==> config.mk <==
export PLATFORM = ihp-sg13g2
export DESIGN_NAME = ext_pipe
export DESIGN_NICKNAME = d
export VERILOG_FILES = /design/src/rtl/ext_pipe.sv
export SDC_FILE = /design/constraint.sdc
export NUM_CORES = 1
export LEC_CHECK = 0
export BUFFER_PORTS_ARGS = -buffer_cell sg13g2_buf_2
export CORE_MARGIN = 22
export CORE_UTILIZATION = 34
export DETAILED_ROUTE_END_ITERATION = 8
export PLACE_DENSITY = 0.65
export SLEW_MARGIN = 5
export SYNTH_ARGS = -nofsm -noshare
export SYNTH_HDL_FRONTEND = slang
export SYNTH_SLANG_ARGS = --single-unit
==> constraint.sdc <==
create_clock -name clk -period 0.9 [get_ports clk]
set_input_delay 0 -clock clk [delete_from_list [all_inputs] [get_ports clk]]
set_output_delay 0 -clock clk [all_outputs]
set_load 0.01 [all_outputs]
==> src/rtl/ext_pipe.sv <==
// rtl/ext_pipe.sv - pipelined immediate extender with valid/ready and 2-entry skid buffer
module ext_pipe #(
    parameter int DATA_W  = 32,
    parameter int IMM_W   = 16,
    parameter int SHAMT_W = 5,
    parameter int TAG_W   = 8
) (
    input  logic              clk,
    input  logic              rst_n,
    input  logic              flush,
    input  logic              in_valid,
    output logic              in_ready,
    input  logic [IMM_W-1:0]  in_imm,
    input  logic [2:0]        in_op,
    input  logic [TAG_W-1:0]  in_tag,
    output logic              out_valid,
    input  logic              out_ready,
    output logic [DATA_W-1:0] out_imm,
    output logic [TAG_W-1:0]  out_tag,
    output logic              out_err
);

    localparam logic [2:0] OP_ZERO        = 3'd0;
    localparam logic [2:0] OP_SIGNED      = 3'd1;
    localparam logic [2:0] OP_HIGHPOS     = 3'd2;
    localparam logic [2:0] OP_SIGNED_SHL2 = 3'd3;
    localparam logic [2:0] OP_SHAMT       = 3'd4;

    logic [DATA_W-1:0] sext_imm;
    logic [DATA_W-1:0] ext_imm;
    logic              ext_err;

    logic              main_valid;
    logic [DATA_W-1:0] main_imm;
    logic [TAG_W-1:0]  main_tag;
    logic              main_err;

    logic              skid_valid;
    logic [DATA_W-1:0] skid_imm;
    logic [TAG_W-1:0]  skid_tag;
    logic              skid_err;

    logic              in_xfer;
    logic              out_xfer;

    assign sext_imm = {{(DATA_W-IMM_W){in_imm[IMM_W-1]}}, in_imm};

    // Extension happens at the input so the entry registers hold final operands.
    always_comb begin
        ext_imm = '0;
        ext_err = 1'b0;
        case (in_op)
            OP_ZERO:        ext_imm = {{(DATA_W-IMM_W){1'b0}}, in_imm};
            OP_SIGNED:      ext_imm = sext_imm;
            OP_HIGHPOS:     ext_imm = {in_imm, {(DATA_W-IMM_W){1'b0}}};
            OP_SIGNED_SHL2: ext_imm = {sext_imm[DATA_W-3:0], 2'b00};
            OP_SHAMT:       ext_imm = {{(DATA_W-SHAMT_W){1'b0}}, in_imm[SHAMT_W-1:0]};
            default: begin
                // Reserved opcodes yield a clean zero operand, never a stale one.
                ext_imm = '0;
                ext_err = 1'b1;
            end
        endcase
    end

    // Skid occupancy alone gates acceptance, keeping in_ready a registered term.
    assign in_ready  = !skid_valid;
    assign in_xfer   = in_valid && in_ready;
    assign out_xfer  = main_valid && out_ready;

    assign out_valid = main_valid;
    assign out_imm   = main_imm;
    assign out_tag   = main_tag;
    assign out_err   = main_err;

    // Main/skid FIFO update; flush overrides every transfer in its cycle.
    always_ff @(posedge clk or negedge rst_n) begin
        if (!rst_n) begin
            main_valid <= 1'b0;
            main_imm   <= '0;
            main_tag   <= '0;
            main_err   <= 1'b0;
            skid_valid <= 1'b0;
            skid_imm   <= '0;
            skid_tag   <= '0;
            skid_err   <= 1'b0;
        end else if (flush) begin
            main_valid <= 1'b0;
            skid_valid <= 1'b0;
        end else if (out_xfer) begin
            if (skid_valid) begin
                // in_ready is low here, so no new entry competes with the skid move.
                main_imm   <= skid_imm;
                main_tag   <= skid_tag;
                main_err   <= skid_err;
                skid_valid <= 1'b0;
            end else if (in_xfer) begin
                main_imm   <= ext_imm;
                main_tag   <= in_tag;
                main_err   <= ext_err;
            end else begin
                main_valid <= 1'b0;
            end
        end else if (in_xfer) begin
            if (!main_valid) begin
                main_valid <= 1'b1;
                main_imm   <= ext_imm;
                main_tag   <= in_tag;
                main_err   <= ext_err;
            end else begin
                skid_valid <= 1'b1;
                skid_imm   <= ext_imm;
                skid_tag   <= in_tag;
                skid_err   <= ext_err;
            end
        end
    end

endmodule
# [After elaboration in Yosys (flattened, before gate mapping)]
# Cells that the tools add are included.
[classes] n_eq_ne=7 n_mux=26 n_bitwise=2 reduce_logical=13
[ops] cell="2-to-1 mux 32 bit" count=5
[ops] cell="case mux 32 bit (5 select lines)" count=1
[ops] cell="2-to-1 mux 8 bit" count=5
[ops] cell="2-to-1 mux 1 bit" count=15
[ops] cell="AND reduction 4 bit" count=2
[ops] cell="equality test 3 x 2 -> 1 bit, second input constant" count=2
[ops] cell="inequality test 3 bit, second input constant" count=2
[ops] cell="nonzero test 3 bit" count=2
[ops] cell="OR reduction 5 bit" count=1
[ops] cell="nonzero test 2 bit" count=2
[ops] cell="equality test 3 x 1 -> 1 bit, second input constant" count=1
[ops] cell="equality test 3 bit, second input constant" count=1
[ops] cell="logical NOT 3 bit" count=1
[ops] cell="AND reduction 3 bit" count=1
[ops] cell="logical AND 1 bit" count=2
[ops] cell="inequality test 2 x 1 -> 1 bit, second input constant" count=1
[ops] cell="inverter 1 bit" count=2
[ops] cell="AND reduction 2 bit" count=1
[ops] cell="logical NOT 1 bit" count=1
[totals] reg_bits=84 in_bits=32 out_inout_bits=43

# [Logic depth before layout (Yosys ltp)]
# Gate-level depths: netlist of run 1.
[logic_depth] word_depth=6 ltp_mapped=7 mapped_depth_nobuf=4

# [Least setup slack after synthesis of run 1]
# No wires, ideal clock.
[synth_path] path_type="flip-flop to flip-flop" start="register main_valid (netlist: out_valid)" end="register main_imm[16] (netlist: out_imm[16])" setup_ns=0.119 arrival_time_ns=0.937 slack_ns=-0.155 stages_incl_launch_ff=6 n_path_buf=1 synth_period_minus_slack_ns=1.055 path_cell_list="dfrbpq_1 or2_1 a221oi_1 buf_8 mux2_1 a21o_1"
[synth_between] elab_chain_len=3 word_cells_on_any_way=5 classes_between="eq/ne: 1; mux: 1; reduce/logical: 3"
[synth_rtl] element="start, declared" line="33" source="logic main_valid;"
[synth_rtl] element="start signal, assigned" line="79" source="main_valid <= 1'b0;"
[synth_rtl] element="start signal, assigned" line="88" source="main_valid <= 1'b0;"
[synth_rtl] element="start signal, assigned" line="102" source="main_valid <= 1'b0;"
[synth_rtl] element="logical AND 1 bit" line="69" source="assign out_xfer = main_valid && out_ready;"
[synth_rtl] element="inequality test 2 x 1 -> 1 bit (no source line) / nonzero test 2 bit (equally long branches)"
[synth_rtl] element="AND reduction 4 bit (no source line)"
[synth_rtl] element="end signal, assigned" line="93" source="main_imm <= skid_imm;"
[synth_rtl] element="end signal, assigned" line="98" source="main_imm <= ext_imm;"
[synth_rtl] element="end signal, assigned" line="107" source="main_imm <= ext_imm;"
[synth_rtl] element="end, declared" line="34" source="logic [DATA_W-1:0] main_imm;"
# Several ways; a longest one is shown, not always the timed one.
# A chain may end at the register's enable or synchronous reset.

# [Final worst setup path of run 1]
[layout_path] start="register skid_valid" end="register main_imm[16] (netlist: out_imm[16])"
[layout_between] elab_chain_len=4 word_cells_on_any_way=7 classes_between="mux: 2; reduce/logical: 5"
[layout_rtl] element="start, declared" line="38" source="logic skid_valid;"
[layout_rtl] element="start signal, assigned" line="83" source="skid_valid <= 1'b0;"
[layout_rtl] element="start signal, assigned" line="89" source="skid_valid <= 1'b0;"
[layout_rtl] element="start signal, assigned" line="96" source="skid_valid <= 1'b0;"
[layout_rtl] element="logical NOT 1 bit" line="67" source="assign in_ready = !skid_valid;"
[layout_rtl] element="logical AND 1 bit" line="68" source="assign in_xfer = in_valid && in_ready;"
[layout_rtl] element="nonzero test 2 bit (no source line)"
[layout_rtl] element="AND reduction 4 bit (no source line)"
# Several ways; a longest one is shown, not always the timed one.

==> summary.md, run 1 <==
| Metric | Value |
|---|---|
| Maxcap violations | 0 |
| Critical Path End Type | flip-flop |
| Detailed Route WL | around 16,000 um |
| Synthesized instance count | a little under 400 |
| Overall Global Routing Usage | under 10% |
| Wl on Metal2 | ~8400 um |
| DPL Wire Length | approximately 12,000 um |
| Vias in the first global route | 3,596 |
| Metal3 Wirelength | between 7000 and 8000 um |
| Initial Util | between 30% and 40% |
| Dpl cell area | about 0.0086 mm2 |
| Final Instance Area | just under 0.01 mm2 |
| LEAKAGE | approximately 830 nW |
| Final period util | 119% |
| Measured slew at the worst slew-check pin | 0.229 ns |
| Share of cells above drive strength 1 | between 20 and 30% |
| Via count | about 3,300 |
| Syn Std Cell Area | 0.00753 mm2 |
| Slew Limit Fails | 0 |
| # H-tree levels | 4 |
| Yosys Warn Count | 1 |
| Metal4 Routed Length | 101 um |
| Clock Latency Late Sink | about 0.29 ns |
| Setup violators final | 81 |
| Failing checks | fanout limit, setup timing |
| Sequential share of the synthesized area | roughly 55% |
| Pin count of the biggest net entering global routing | 17 |
| Global-route wire length before repair | about 24,000 um |
| Placed insts | between 500 and 600 |
| Port Buffers | 74 |
| Initial antenna violation count | 0 |
| GRT overflow | 0 |
| Diodes inserted | 0 |
| Synthesized area per cell | between 15 and 20 um2 |
| Largest area contributor in the netlist | dfrbpq_1 |
| I/O pin cnt | 75 |
| Routed wire per std cell | 28.7 um |
| Fin Hold WS | 0.000267 ns |
| Synthesized flop and latch total | 84 |
| Hold Violations, Final | 0 |
| Max Buffers Root-to-Sink | 2 |
| Slew HR | around nine tenths |
| Critical Path RT | around 1.1 ns |
| Antenna Nets Post-Route | 0 |
| CTS root buffer | buf_8 |
| Clock sinks | between 80 and 90 |
| Post-synthesis cell type count | 27 |
| Hold Crit Class | primary input to flip-flop |
| Clk slew on worst S/H paths | about 0.03 ns |
| Num rows | 39 |
| Largest cells by area after synthesis | dfrbpq_1 55%, mux2_1 9.6%, o21ai_1 5.4%, a21oi_1 4.7%, nand2_1 4.5% |
| Vias per cell | 5.95 |
| Die height | a little under 200 um |
| Die area | around 0.037 mm2 |
| GP Congestion | between 0.5 and 0.6 |
| Core ar. | 0.0219 mm2 |
| Share of the synthesized area in the top cell type | 54.7% |
| Crit path setup slack, layout | -0.174 ns |
| Worst-path fanout max | 4 |
| Peak supply drop | between 0.015 and 0.02 V |
| Max-fanout violation count | 1 |
| CTS buffer count | 17 |
| DRT Pass-1 Iters | 4 |
| PwrDens | 1150 mW/mm2 |
| Post-layout min period | around 1.1 ns |
| Arrival time of the worst setup path | 1.25 ns |
| FILL cells | ~1,300 |
| Post-route insts no fill | 555 |
| Layout Nets | between 500 and 600 |
| Iteration-0 DRC Markers | between 100 and 150 |
| DRC viols | 0 |
| Syn-to-layout area delta | 31.4% |
| Status | complete, but fails checks |
| # Taps | 0 |
| Final Skew | ~0.0040 ns |
| CTS tree | built |
| Post-synth net total | between 400 and 500 |
| Die width | 193 um |
| Fmax | 0.931 GHz |
| Crit path launch type | flip-flop |
| WS Path Type | flip-flop to flip-flop |
| RSZ-0062 raised after global routing | true |
-- power by group --
part	internal (mW)	switching (mW)
clock	2.70	1.24
sequential	5.91	0.216
combinational	0.734	0.587
total	9.34	2.04
-- cells in the final DEF (no fill, tap or decap), types with 2 or more instances in the layout --
cell type      instances
nor2b_1               14
nor2_2                 8
buf_1                 27
buf_2                 86
dfrbpq_1              82
o21ai_1               45
a21o_1                15
buf_4                 11
inv_1                 15
and2_1                14
dlygate4sd3_1         17
a21oi_1               33
dfrbpq_2               2
a21oi_2                6
a22oi_1               17
buf_8                 19
a221oi_1               2
mux2_1                40
buf_16                20
nor2_1                11
nand2_1               47
nor3_1                15
-- cells by family (layout without fill, tap and decap cells) --
family | after synthesis | in the layout | synth area share [%]
AO/OA/AOI/OAI | 118 | 118 | 15.5
AND/OR/NAND/NOR | 116 | 116 | 12.5
flip-flops | 84 | 84 | 54.7
multiplexers | 41 | 41 | 9.91
buffers and inverters | 38 | 196 | 7.40
-- sequential cells by signal, indices dropped and copies added (netlist names) --
name / flops
skid_tag: 8
out_err: 1
out_imm: 32
skid_err: 1
skid_valid: 1
out_valid: 1
out_tag: 8
skid_imm: 32
-- layer usage --
layer,GRT usage (%),share of wire (%)
Metal5,0,0
Metal4,0,0.63
Metal3,9.79,47
Metal2,14.2,53
-- synth_stat cells --
| cell type | instances |
|---|---|
| dfrbpq_1 | 84 |
| nand2_1 | 47 |
| o21ai_1 | 45 |
| mux2_1 | 40 |
| a21oi_1 | 39 |
| nor2_1 | 19 |
| a22oi_1 | 17 |
| a21o_1 | 15 |
| buf_2 | 15 |
| nor3_1 | 15 |
| and2_1 | 14 |
| nor2b_1 | 14 |
| buf_8 | 8 |
| buf_1 | 6 |
| buf_16 | 3 |
| inv_1 | 3 |
| a221oi_1 | 2 |
| buf_4 | 2 |
| and3_1 | 1 |
| inv_2 | 1 |
| mux2_2 | 1 |
| nand2_2 | 1 |
| nand2b_1 | 1 |
| nand3_1 | 1 |
| nand4_1 | 1 |
| nor2b_2 | 1 |
| or2_1 | 1 |
-- worst max-delay path, stage by stage (launching register included) --
cell      delay (ns)
dfrbpq_2        0.19
or2_1           0.11
a221oi_1        0.18
buf_4           0.20
mux2_1          0.18
a21o_1          0.10
-- final timing paths --
| check | startpoint | endpoint | slack (ns) | depth (start not counted) |
|---|---|---|---|---|
| max | skid_valid | out_imm[16] | -0.17 | 5 |
| min | in_imm[4] | skid_imm[4] | 0.0003 | 3 |
| max reg2reg | skid_valid | out_imm[16] | -0.17 | 5 |
| min reg2reg | skid_imm[4] | skid_imm[4] | 0.28 | 2 |
| max in group asynchronous | rst_n | skid_tag[1] | 0.21 | 4 |
| min in group asynchronous | rst_n | out_imm[27] | 0.33 | 2 |
-- stage by stage --
step | setup TNS [ns] | setup slack [ns] | util, % | total power, mW
floorplan | -2.61 | -0.107 | - | 6.79
global placement | -8.75 | -0.160 | 39.2 | 7.33
detailed placement | -10.97 | -0.220 | 39.2 | 7.38
CTS | -10.70 | -0.184 | 44.3 | 11.4
global route | -14.95 | -0.231 | 45.2 | 11.8
finish | -9.32 | -0.174 | 45.2 | 11.4
-- cell type report --
type | instances | area [um2] | area share, %
flip-flops and latches | 84 | 4120 | 41.6
clock inverters | 12 | 65.3 | 0.660
multi-input cells | 275 | 2920 | 29.5
inverters | 4 | 23.6 | 0.238
repair buffers | 163 | 2020 | 20.4
clock buffers | 17 | 749 | 7.57
-- timing repair --
action	CTS	global route
hold endpoints to repair	27	0
hold buffers	17	0
setup buffers	0	3
gates resized for setup	6	23
gates cloned	0	0
endpoints found under the setup margin	82	82
pin swaps	2	1
Power figures use the tool's default switching activity.
==> run 2: changes to the inputs <==
--- a/config.mk
+++ b/config.mk
@@ -5,11 +5,11 @@
 export SDC_FILE = /design/constraint.sdc
 export NUM_CORES = 1
 export LEC_CHECK = 0
-export BUFFER_PORTS_ARGS = -buffer_cell sg13g2_buf_2
 export CORE_MARGIN = 22
 export CORE_UTILIZATION = 34
 export DETAILED_ROUTE_END_ITERATION = 8
-export PLACE_DENSITY = 0.65
+export DONT_BUFFER_PORTS = 1
+export PLACE_DENSITY = 0.61
 export SLEW_MARGIN = 5
 export SYNTH_ARGS = -nofsm -noshare
 export SYNTH_HDL_FRONTEND = slang
==> run 2 against run 1 <==
Net effect:
- the flow finishes with violations (hold timing, fanout limit, setup timing)
- cell count decreased by 8.8%
- global-route usage increased by 0.21 points
- combinational power decreased by 23%
- critical path depth increased by 1
- die area unchanged
- routed wire length increased by 4.9%
- core utilization increased by 1.7 points
- clock-buffer cell count unchanged
==> summary.md, run 2 (same netlist as run 1, synthesis figures left out) <==
| Metric | Value |
|---|---|
| Critical Path End Type | flip-flop |
| Port Buffers | 0 (-100%) |
| RR Startpoint | out_valid |
| Vias in the first global route | 3,406 (-5.3%) |
| Fin Hold WS | -0.180 ns (-0.181 ns) |
| Clock Latency Late Sink | 0.29 ns (about the same) |
| DPL Wire Length | 11,600 um (-5.1%) |
| Routed wire per std cell | 33.1 um (+15%) |
| Crit path launch type | flip-flop |
| LEAKAGE | 831 nW (-0.18%) |
| Layout Nets | 528 (-8.5%) |
| FILL cells | 1,199 (-5.1%) |
| Vias per cell | 6.46 (+8.5%) |
| Pin count of the biggest net entering global routing | 85 (+68) |
| Slew Limit Fails | 0 (unchanged) |
| CTS buffer count | 17 (unchanged) |
| Final Skew | 0.00437 ns (+0.000389 ns) |
| Slew HR | 90.5% (-0.34 points) |
| Die width | 193 um (unchanged) |
| Measured slew at the worst slew-check pin | 0.238 ns (+0.00864 ns) |
| Core ar. | 0.0219 mm2 (unchanged) |
| Fmax | 0.904 GHz (-2.9%) |
| Dpl cell area | 0.00782 mm2 (-8.6%) |
| # H-tree levels | 4 (unchanged) |
| GP Congestion | 0.508 (-6.1%) |
| Peak supply drop | 0.0157 V (-6.6%) |
| Post-route insts no fill | 506 (-8.8%) |
| Antenna Nets Post-Route | 0 (unchanged) |
| # Taps | 0 (unchanged) |
| CTS root buffer | buf_8 |
| Iteration-0 DRC Markers | 228 (+100%) |
| Diodes inserted | 0 (unchanged) |
| Num rows | 39 (unchanged) |
| Crit path from | out_valid |
| Via count | 3,268 (-1.1%) |
| I/O pin cnt | 75 (unchanged) |
| Hold Crit Class | primary input to async pin |
| Initial Util | 34.4% (unchanged) |
| Slowest cell on crit path | dfrbpq_2 |
| PwrDens | 1090 mW/mm2 (-5.1%) |
| Clock sinks | 84 (unchanged) |
| Max-fanout violation count | 1 (unchanged) |
| Arrival time of the worst setup path | 1.28 ns (+0.03 ns) |
| Worst reg-to-reg path cell count | 6 (+1) |
| CP bufs+invs | 2 (+1) |
| Final Instance Area | 0.0103 mm2 (+3.7%) |
| Most frequent cells in the layout | 82 x dfrbpq_1, 45 x o21ai_1, 40 x mux2_1, 38 x nand2_1, 34 x buf_16 |
| Die area | 0.0372 mm2 (unchanged) |
| Total Power | 11.2 mW (-1.6%) |
| Global-route wire length before repair | 24,800 um (+1.8%) |
| Leading cell type in the layout, fill and taps excluded | dfrbpq_1 |
| Placed insts | 426 (-16%) |
| Final period util | 123% (+3.5 points) |
| DRT Pass-1 Iters | 4 (unchanged) |
| CTS tree | built |
| Critical Path RT | 1.08 ns (about the same) |
| Max Buffers Root-to-Sink | 2 (unchanged) |
| Syn-to-layout area delta | 36.3% |
| CP Capture Point | out_imm[16] |
| Maxcap violations | 0 (unchanged) |
| Top delay family on crit path | compound AO/OA/AOI/OAI gates |
| Worst path cell trace | or2_1 > a221oi_1 > buf_4 > buf_8 > mux2_1 > a21o_1 |
| Crit path setup slack, layout | -0.206 ns (-0.0315 ns) |
| Detailed Route WL | 16,700 um (+4.9%) |
| Hold Violations, Final | 117 (+117) |
| Share of cells above drive strength 1 | 22.3% (-5.8 points) |
| Critical path depth in cells | 6 (+1) |
| Worst-path fanout max | 4 (unchanged) |
| Overall Global Routing Usage | 6.09% (+0.21 points) |
| Total Negative Setup Slacks | -10.44 ns (-1.12 ns) |
| Cts hold-fix bufs | 32 (+15) |
| Reg2reg end | out_imm[16] |
| Setup violators final | 82 (+1.2%) |
| Die height | 193 um (unchanged) |
| Failing checks | hold timing, fanout limit, setup timing |
| Clk slew on worst S/H paths | 0.03 ns (about the same) |
| Post-layout min period | 1.11 ns (+0.0315 ns) |
| R2R Setup Slk | -0.21 ns (-0.03 ns) |
| Status | complete, but fails checks |
| Initial antenna violation count | 0 (unchanged) |
| GRT overflow | 0 (unchanged) |
| RSZ-0062 raised after global routing | true |
| DRC viols | 0 (unchanged) |
| CP max stage delay | 0.19 ns (about the same) |
| WS Path Type | flip-flop to flip-flop |
-- run 2: cell type report --
| class | instances | area, um2 | share of cell area (%) |
|---|---|---|---|
| sequential | 84 | 4120 | 40.1 |
| multi-input combinational | 275 | 3050 | 29.7 |
| timing repair buffer | 114 | 2250 | 21.9 |
| clock buffer | 17 | 749 | 7.30 |
| clock inverter | 12 | 65.3 | 0.637 |
| inverter | 4 | 23.6 | 0.230 |
-- run 2: timing repair --
item / in CTS / in global routing
pin swaps: 24 / 14
resized for setup: 69 / 34
setup endpoints to repair: 82 / 85
setup buffers: 16 / 6
hold endpoints to repair: 139 / 109
cloned: 0 / 0
-- run 2: stage by stage --
stage          util (%)  setup WS (ns)
2_1_floorplan         -         -0.107
3_3_place_gp       35.7         -0.217
3_5_place_dp       35.8         -0.346
4_1_cts            45.5         -0.214
5_1_grt            46.9         -0.235
6_report           46.9         -0.206
-- run 2: worst min path at each step --
stage,from,slack [ns],end,depth (start not counted)
after CTS,rst_n,-0.13,out_valid,0
final,rst_n,-0.18,out_valid,0
after floorplan,flush,0.06,skid_valid,1
after global placement,flush,0.06,out_valid,1
after detailed placement,flush,0.06,out_valid,1
after global routing,rst_n,-0.15,skid_imm[2],0
-- run 2: per-layer routing --
metal | vias to the layer above | global-route usage, % | part of all wire (%) | routed length (um)
Metal3 | 48 | 9.86 | 45 | 7580
Metal2 | 1554 | 15.0 | 53 | 8820
Metal4 | 0 | 0.0977 | 2.0 | 337
Metal1 | 1666 | - | - | -
Metal5 | - | 0 | 0 | 0
-- run 2: power breakdown --
group	switching, mW	total, mW	internal (mW)
logic	0.379	1.01	0.630
clock network	1.24	3.93	2.70
registers	0.349	6.26	5.91
==> run 3: changes to the inputs <==
==> constraint.sdc (replaced) <==
create_clock -name clk -period 1 [get_ports clk]
set_input_delay 0 -clock clk [delete_from_list [all_inputs] [get_ports clk]]
set_output_delay 0 -clock clk [all_outputs]
set_load 0.01 [all_outputs]
==> run 3 against run 2 <==
Net effect:
- the run still ends with hold timing, fanout limit, setup timing unresolved
- clock skew grew 0.0026 ns
- power is 10% lower
- first-iteration DRC count fell by 11%
- cell count rose by 1.6%
- die area is the same
- clock power shrank 9.7%
- routed wire length rose by 0.89%
- worst setup slack gained 0.11 ns
- largest cell class unchanged
==> summary.md, run 3 (same netlist as run 1, synthesis figures left out) <==
| Metric | Value |
|---|---|
| Routed wire per std cell | 32.8 um (-0.68%) |
| CTS buffer count | 17 (unchanged) |
| Metal3 Wirelength | 7550 um (-0.38%) |
| Max-fanout violation count | 1 (unchanged) |
| GRT overflow | 0 (unchanged) |
| Detailed Route WL | 16,900 um (+0.89%) |
| RR Startpoint | out_valid |
| DPL Wire Length | 11,300 um (-3.0%) |
| Footprint of the multi-input gates | 0.00302 mm2 (-1.1%) |
| Crit path from | out_valid |
| DRC viols | 0 (unchanged) |
| Metal4 Routed Length | 402 um (+19%) |
| Clock Latency Late Sink | 0.30 ns (about the same) |
| Iteration-0 DRC Markers | 204 (-11%) |
| Clk slew on worst S/H paths | 0.03 ns (about the same) |
| CP max stage delay | 0.20 ns (about the same) |
| Clock sinks | 84 (unchanged) |
| LEAKAGE | 830 nW (-0.17%) |
| PwrDens | 990 mW/mm2 (-9.3%) |
| Vias in the first global route | 3,460 (+1.6%) |
| Core ar. | 0.0219 mm2 (unchanged) |
| Worst-path fanout max | 6 (+2) |
| Die height | 193 um (unchanged) |
| Pin count of the biggest net entering global routing | 85 (unchanged) |
| Via count | 3,337 (+2.1%) |
| Status | complete, but fails checks |
| Measured slew at the worst slew-check pin | 0.199 ns (-0.0385 ns) |
| Hold Violations, Final | 84 (-28%) |
| Layout Nets | 536 (+1.5%) |
| Slew HR | 92.0% (+1.5 points) |
| Hold Crit Class | primary input to async pin |
| Syn-to-layout area delta | 35.1% |
| Post-layout util | 46.5% (-0.40 points) |
| Setup violators final | 75 (-8.5%) |
| Most frequent cells in the layout | 82 x dfrbpq_1, 48 x dlygate4sd3_1, 45 x o21ai_1, 43 x nand2_1, 40 x mux2_1 |
| Reg area | 0.00412 mm2 (unchanged) |
| RSZ-0062 raised after global routing | true |
| WS Path Type | flip-flop to flip-flop |
| Failing checks | hold timing, fanout limit, setup timing |
| # H-tree levels | 4 (unchanged) |
| Crit path launch type | flip-flop |
| GP Congestion | 0.503 (-0.98%) |
| Crit path setup slack, layout | -0.0939 ns (+0.112 ns) |
| Final Skew | 0.00697 ns (+0.00259 ns) |
| Port Buffers | 0 (unchanged) |
| Post-layout min period | 1.09 ns (-0.0119 ns) |
| Cts hold-fix bufs | 48 (+50%) |
| Slew Limit Fails | 0 (unchanged) |
| Diodes inserted | 0 (unchanged) |
| Critical Path RT | 1.18 ns (+0.10 ns) |
| Wl on Metal2 | 8930 um (+1.3%) |
| Leading cell type in the layout, fill and taps excluded | dfrbpq_1 |
| Initial antenna violation count | 0 (unchanged) |
| Critical Path End Type | flip-flop |
| Peak supply drop | 0.00856 V (-46%) |
| Post-route insts no fill | 514 (+1.6%) |
| Fin Hold WS | -0.184 ns (-0.00418 ns) |
| Die width | 193 um (unchanged) |
| R2R Setup Slk | -0.09 ns (+0.11 ns) |
| Share of cells above drive strength 1 | 18.9% (-3.5 points) |
| Overall Global Routing Usage | 6.17% (+0.077 points) |
| Fmax | 0.914 GHz (+1.1%) |
| # Taps | 0 (unchanged) |
| CTS tree | built |
| Initial Util | 34.4% (unchanged) |
| Worst path cell trace | or2_1 > a221oi_1 > buf_4 > mux2_1 > a21o_1 |
| I/O pin cnt | 75 (unchanged) |
| Vias per cell | 6.49 (+0.52%) |
| DRT Pass-1 Iters | 4 (unchanged) |
| Final period util | 109% (-13 points) |
| FILL cells | 1,223 (+2.0%) |
| Total Negative Setup Slacks | -2.98 ns (+7.46 ns) |
| Placed insts | 417 (-2.1%) |
| Antenna Nets Post-Route | 0 (unchanged) |
| Die area | 0.0372 mm2 (unchanged) |
| CTS root buffer | buf_8 |
| Slowest cell on crit path | dfrbpq_2 |
| Max Buffers Root-to-Sink | 2 (unchanged) |
| Arrival time of the worst setup path | 1.27 ns (about the same) |
| Maxcap violations | 0 (unchanged) |
| Num rows | 39 (unchanged) |
| Global-route wire length before repair | 25,300 um (+1.7%) |
-- run 3: final timing paths --
path,endpoint,cells after the start
min in group clk,skid_imm[4],3
worst max register to register,out_imm[16],5
worst max-delay path,out_imm[16],5
worst min-delay path,out_err,0
max in group asynchronous,skid_imm[15],0
worst min register to register,skid_imm[0],2
-- run 3: timing repair --
| item | 4_1_cts | 5_1_grt |
|---|---|---|
| setup buffers | 15 | 6 |
| gates resized for setup | 75 | 17 |
| setup endpoints to repair | 78 | 82 |
| endpoints found under the hold margin | 139 | 84 |
| pin swaps | 27 | 18 |
-- run 3: power by group --
group | switching, mW | internal, mW | total, mW
Sequential | 0.294 | 5.32 | 5.61
Clock | 1.12 | 2.43 | 3.55
Combinational | 0.346 | 0.560 | 0.905
Total | 1.76 | 8.31 | 10.1
-- run 3: layout make-up --
type                       instances  share of cell area (%)
clock buffer                      17                    7.37
clock inverter                    12                   0.642
sequential                        84                    40.5
timing repair buffer             122                    21.6
multi-input combinational        275                    29.7
inverter                           4                   0.232
-- run 3: metal layers --
layer	global-route usage, %	part of all wire, %	vias to the layer above
Metal1	-	-	1685
Metal2	15.5	53	1568
Metal3	9.80	45	84
Metal4	0	2.4	0
Metal5	0	0	-
-- run 3: worst max-delay path, delay by kind of cell (launching register included) --
| family | cells | cell delay (ns) |
|---|---|---|
| compound gates | 2 | 0.29 |
| simple gates | 1 | 0.11 |
| buf+inv | 1 | 0.20 |
| flops | 1 | 0.20 |
| mux | 1 | 0.18 |
-- run 3: metrics by stage --
| step | instance area, um2 | power, mW | setup WS (ns) |
|---|---|---|---|
| final | 10200 | 10.1 | -0.0939 |
| after floorplan | 7530 | 6.10 | -0.00725 |
| after global placement | 7570 | 6.25 | -0.101 |
| after global routing | 10200 | 10.4 | -0.134 |
| after detailed placement | 7570 | 6.28 | -0.182 |
| after CTS | 9980 | 10.1 | -0.0814 |
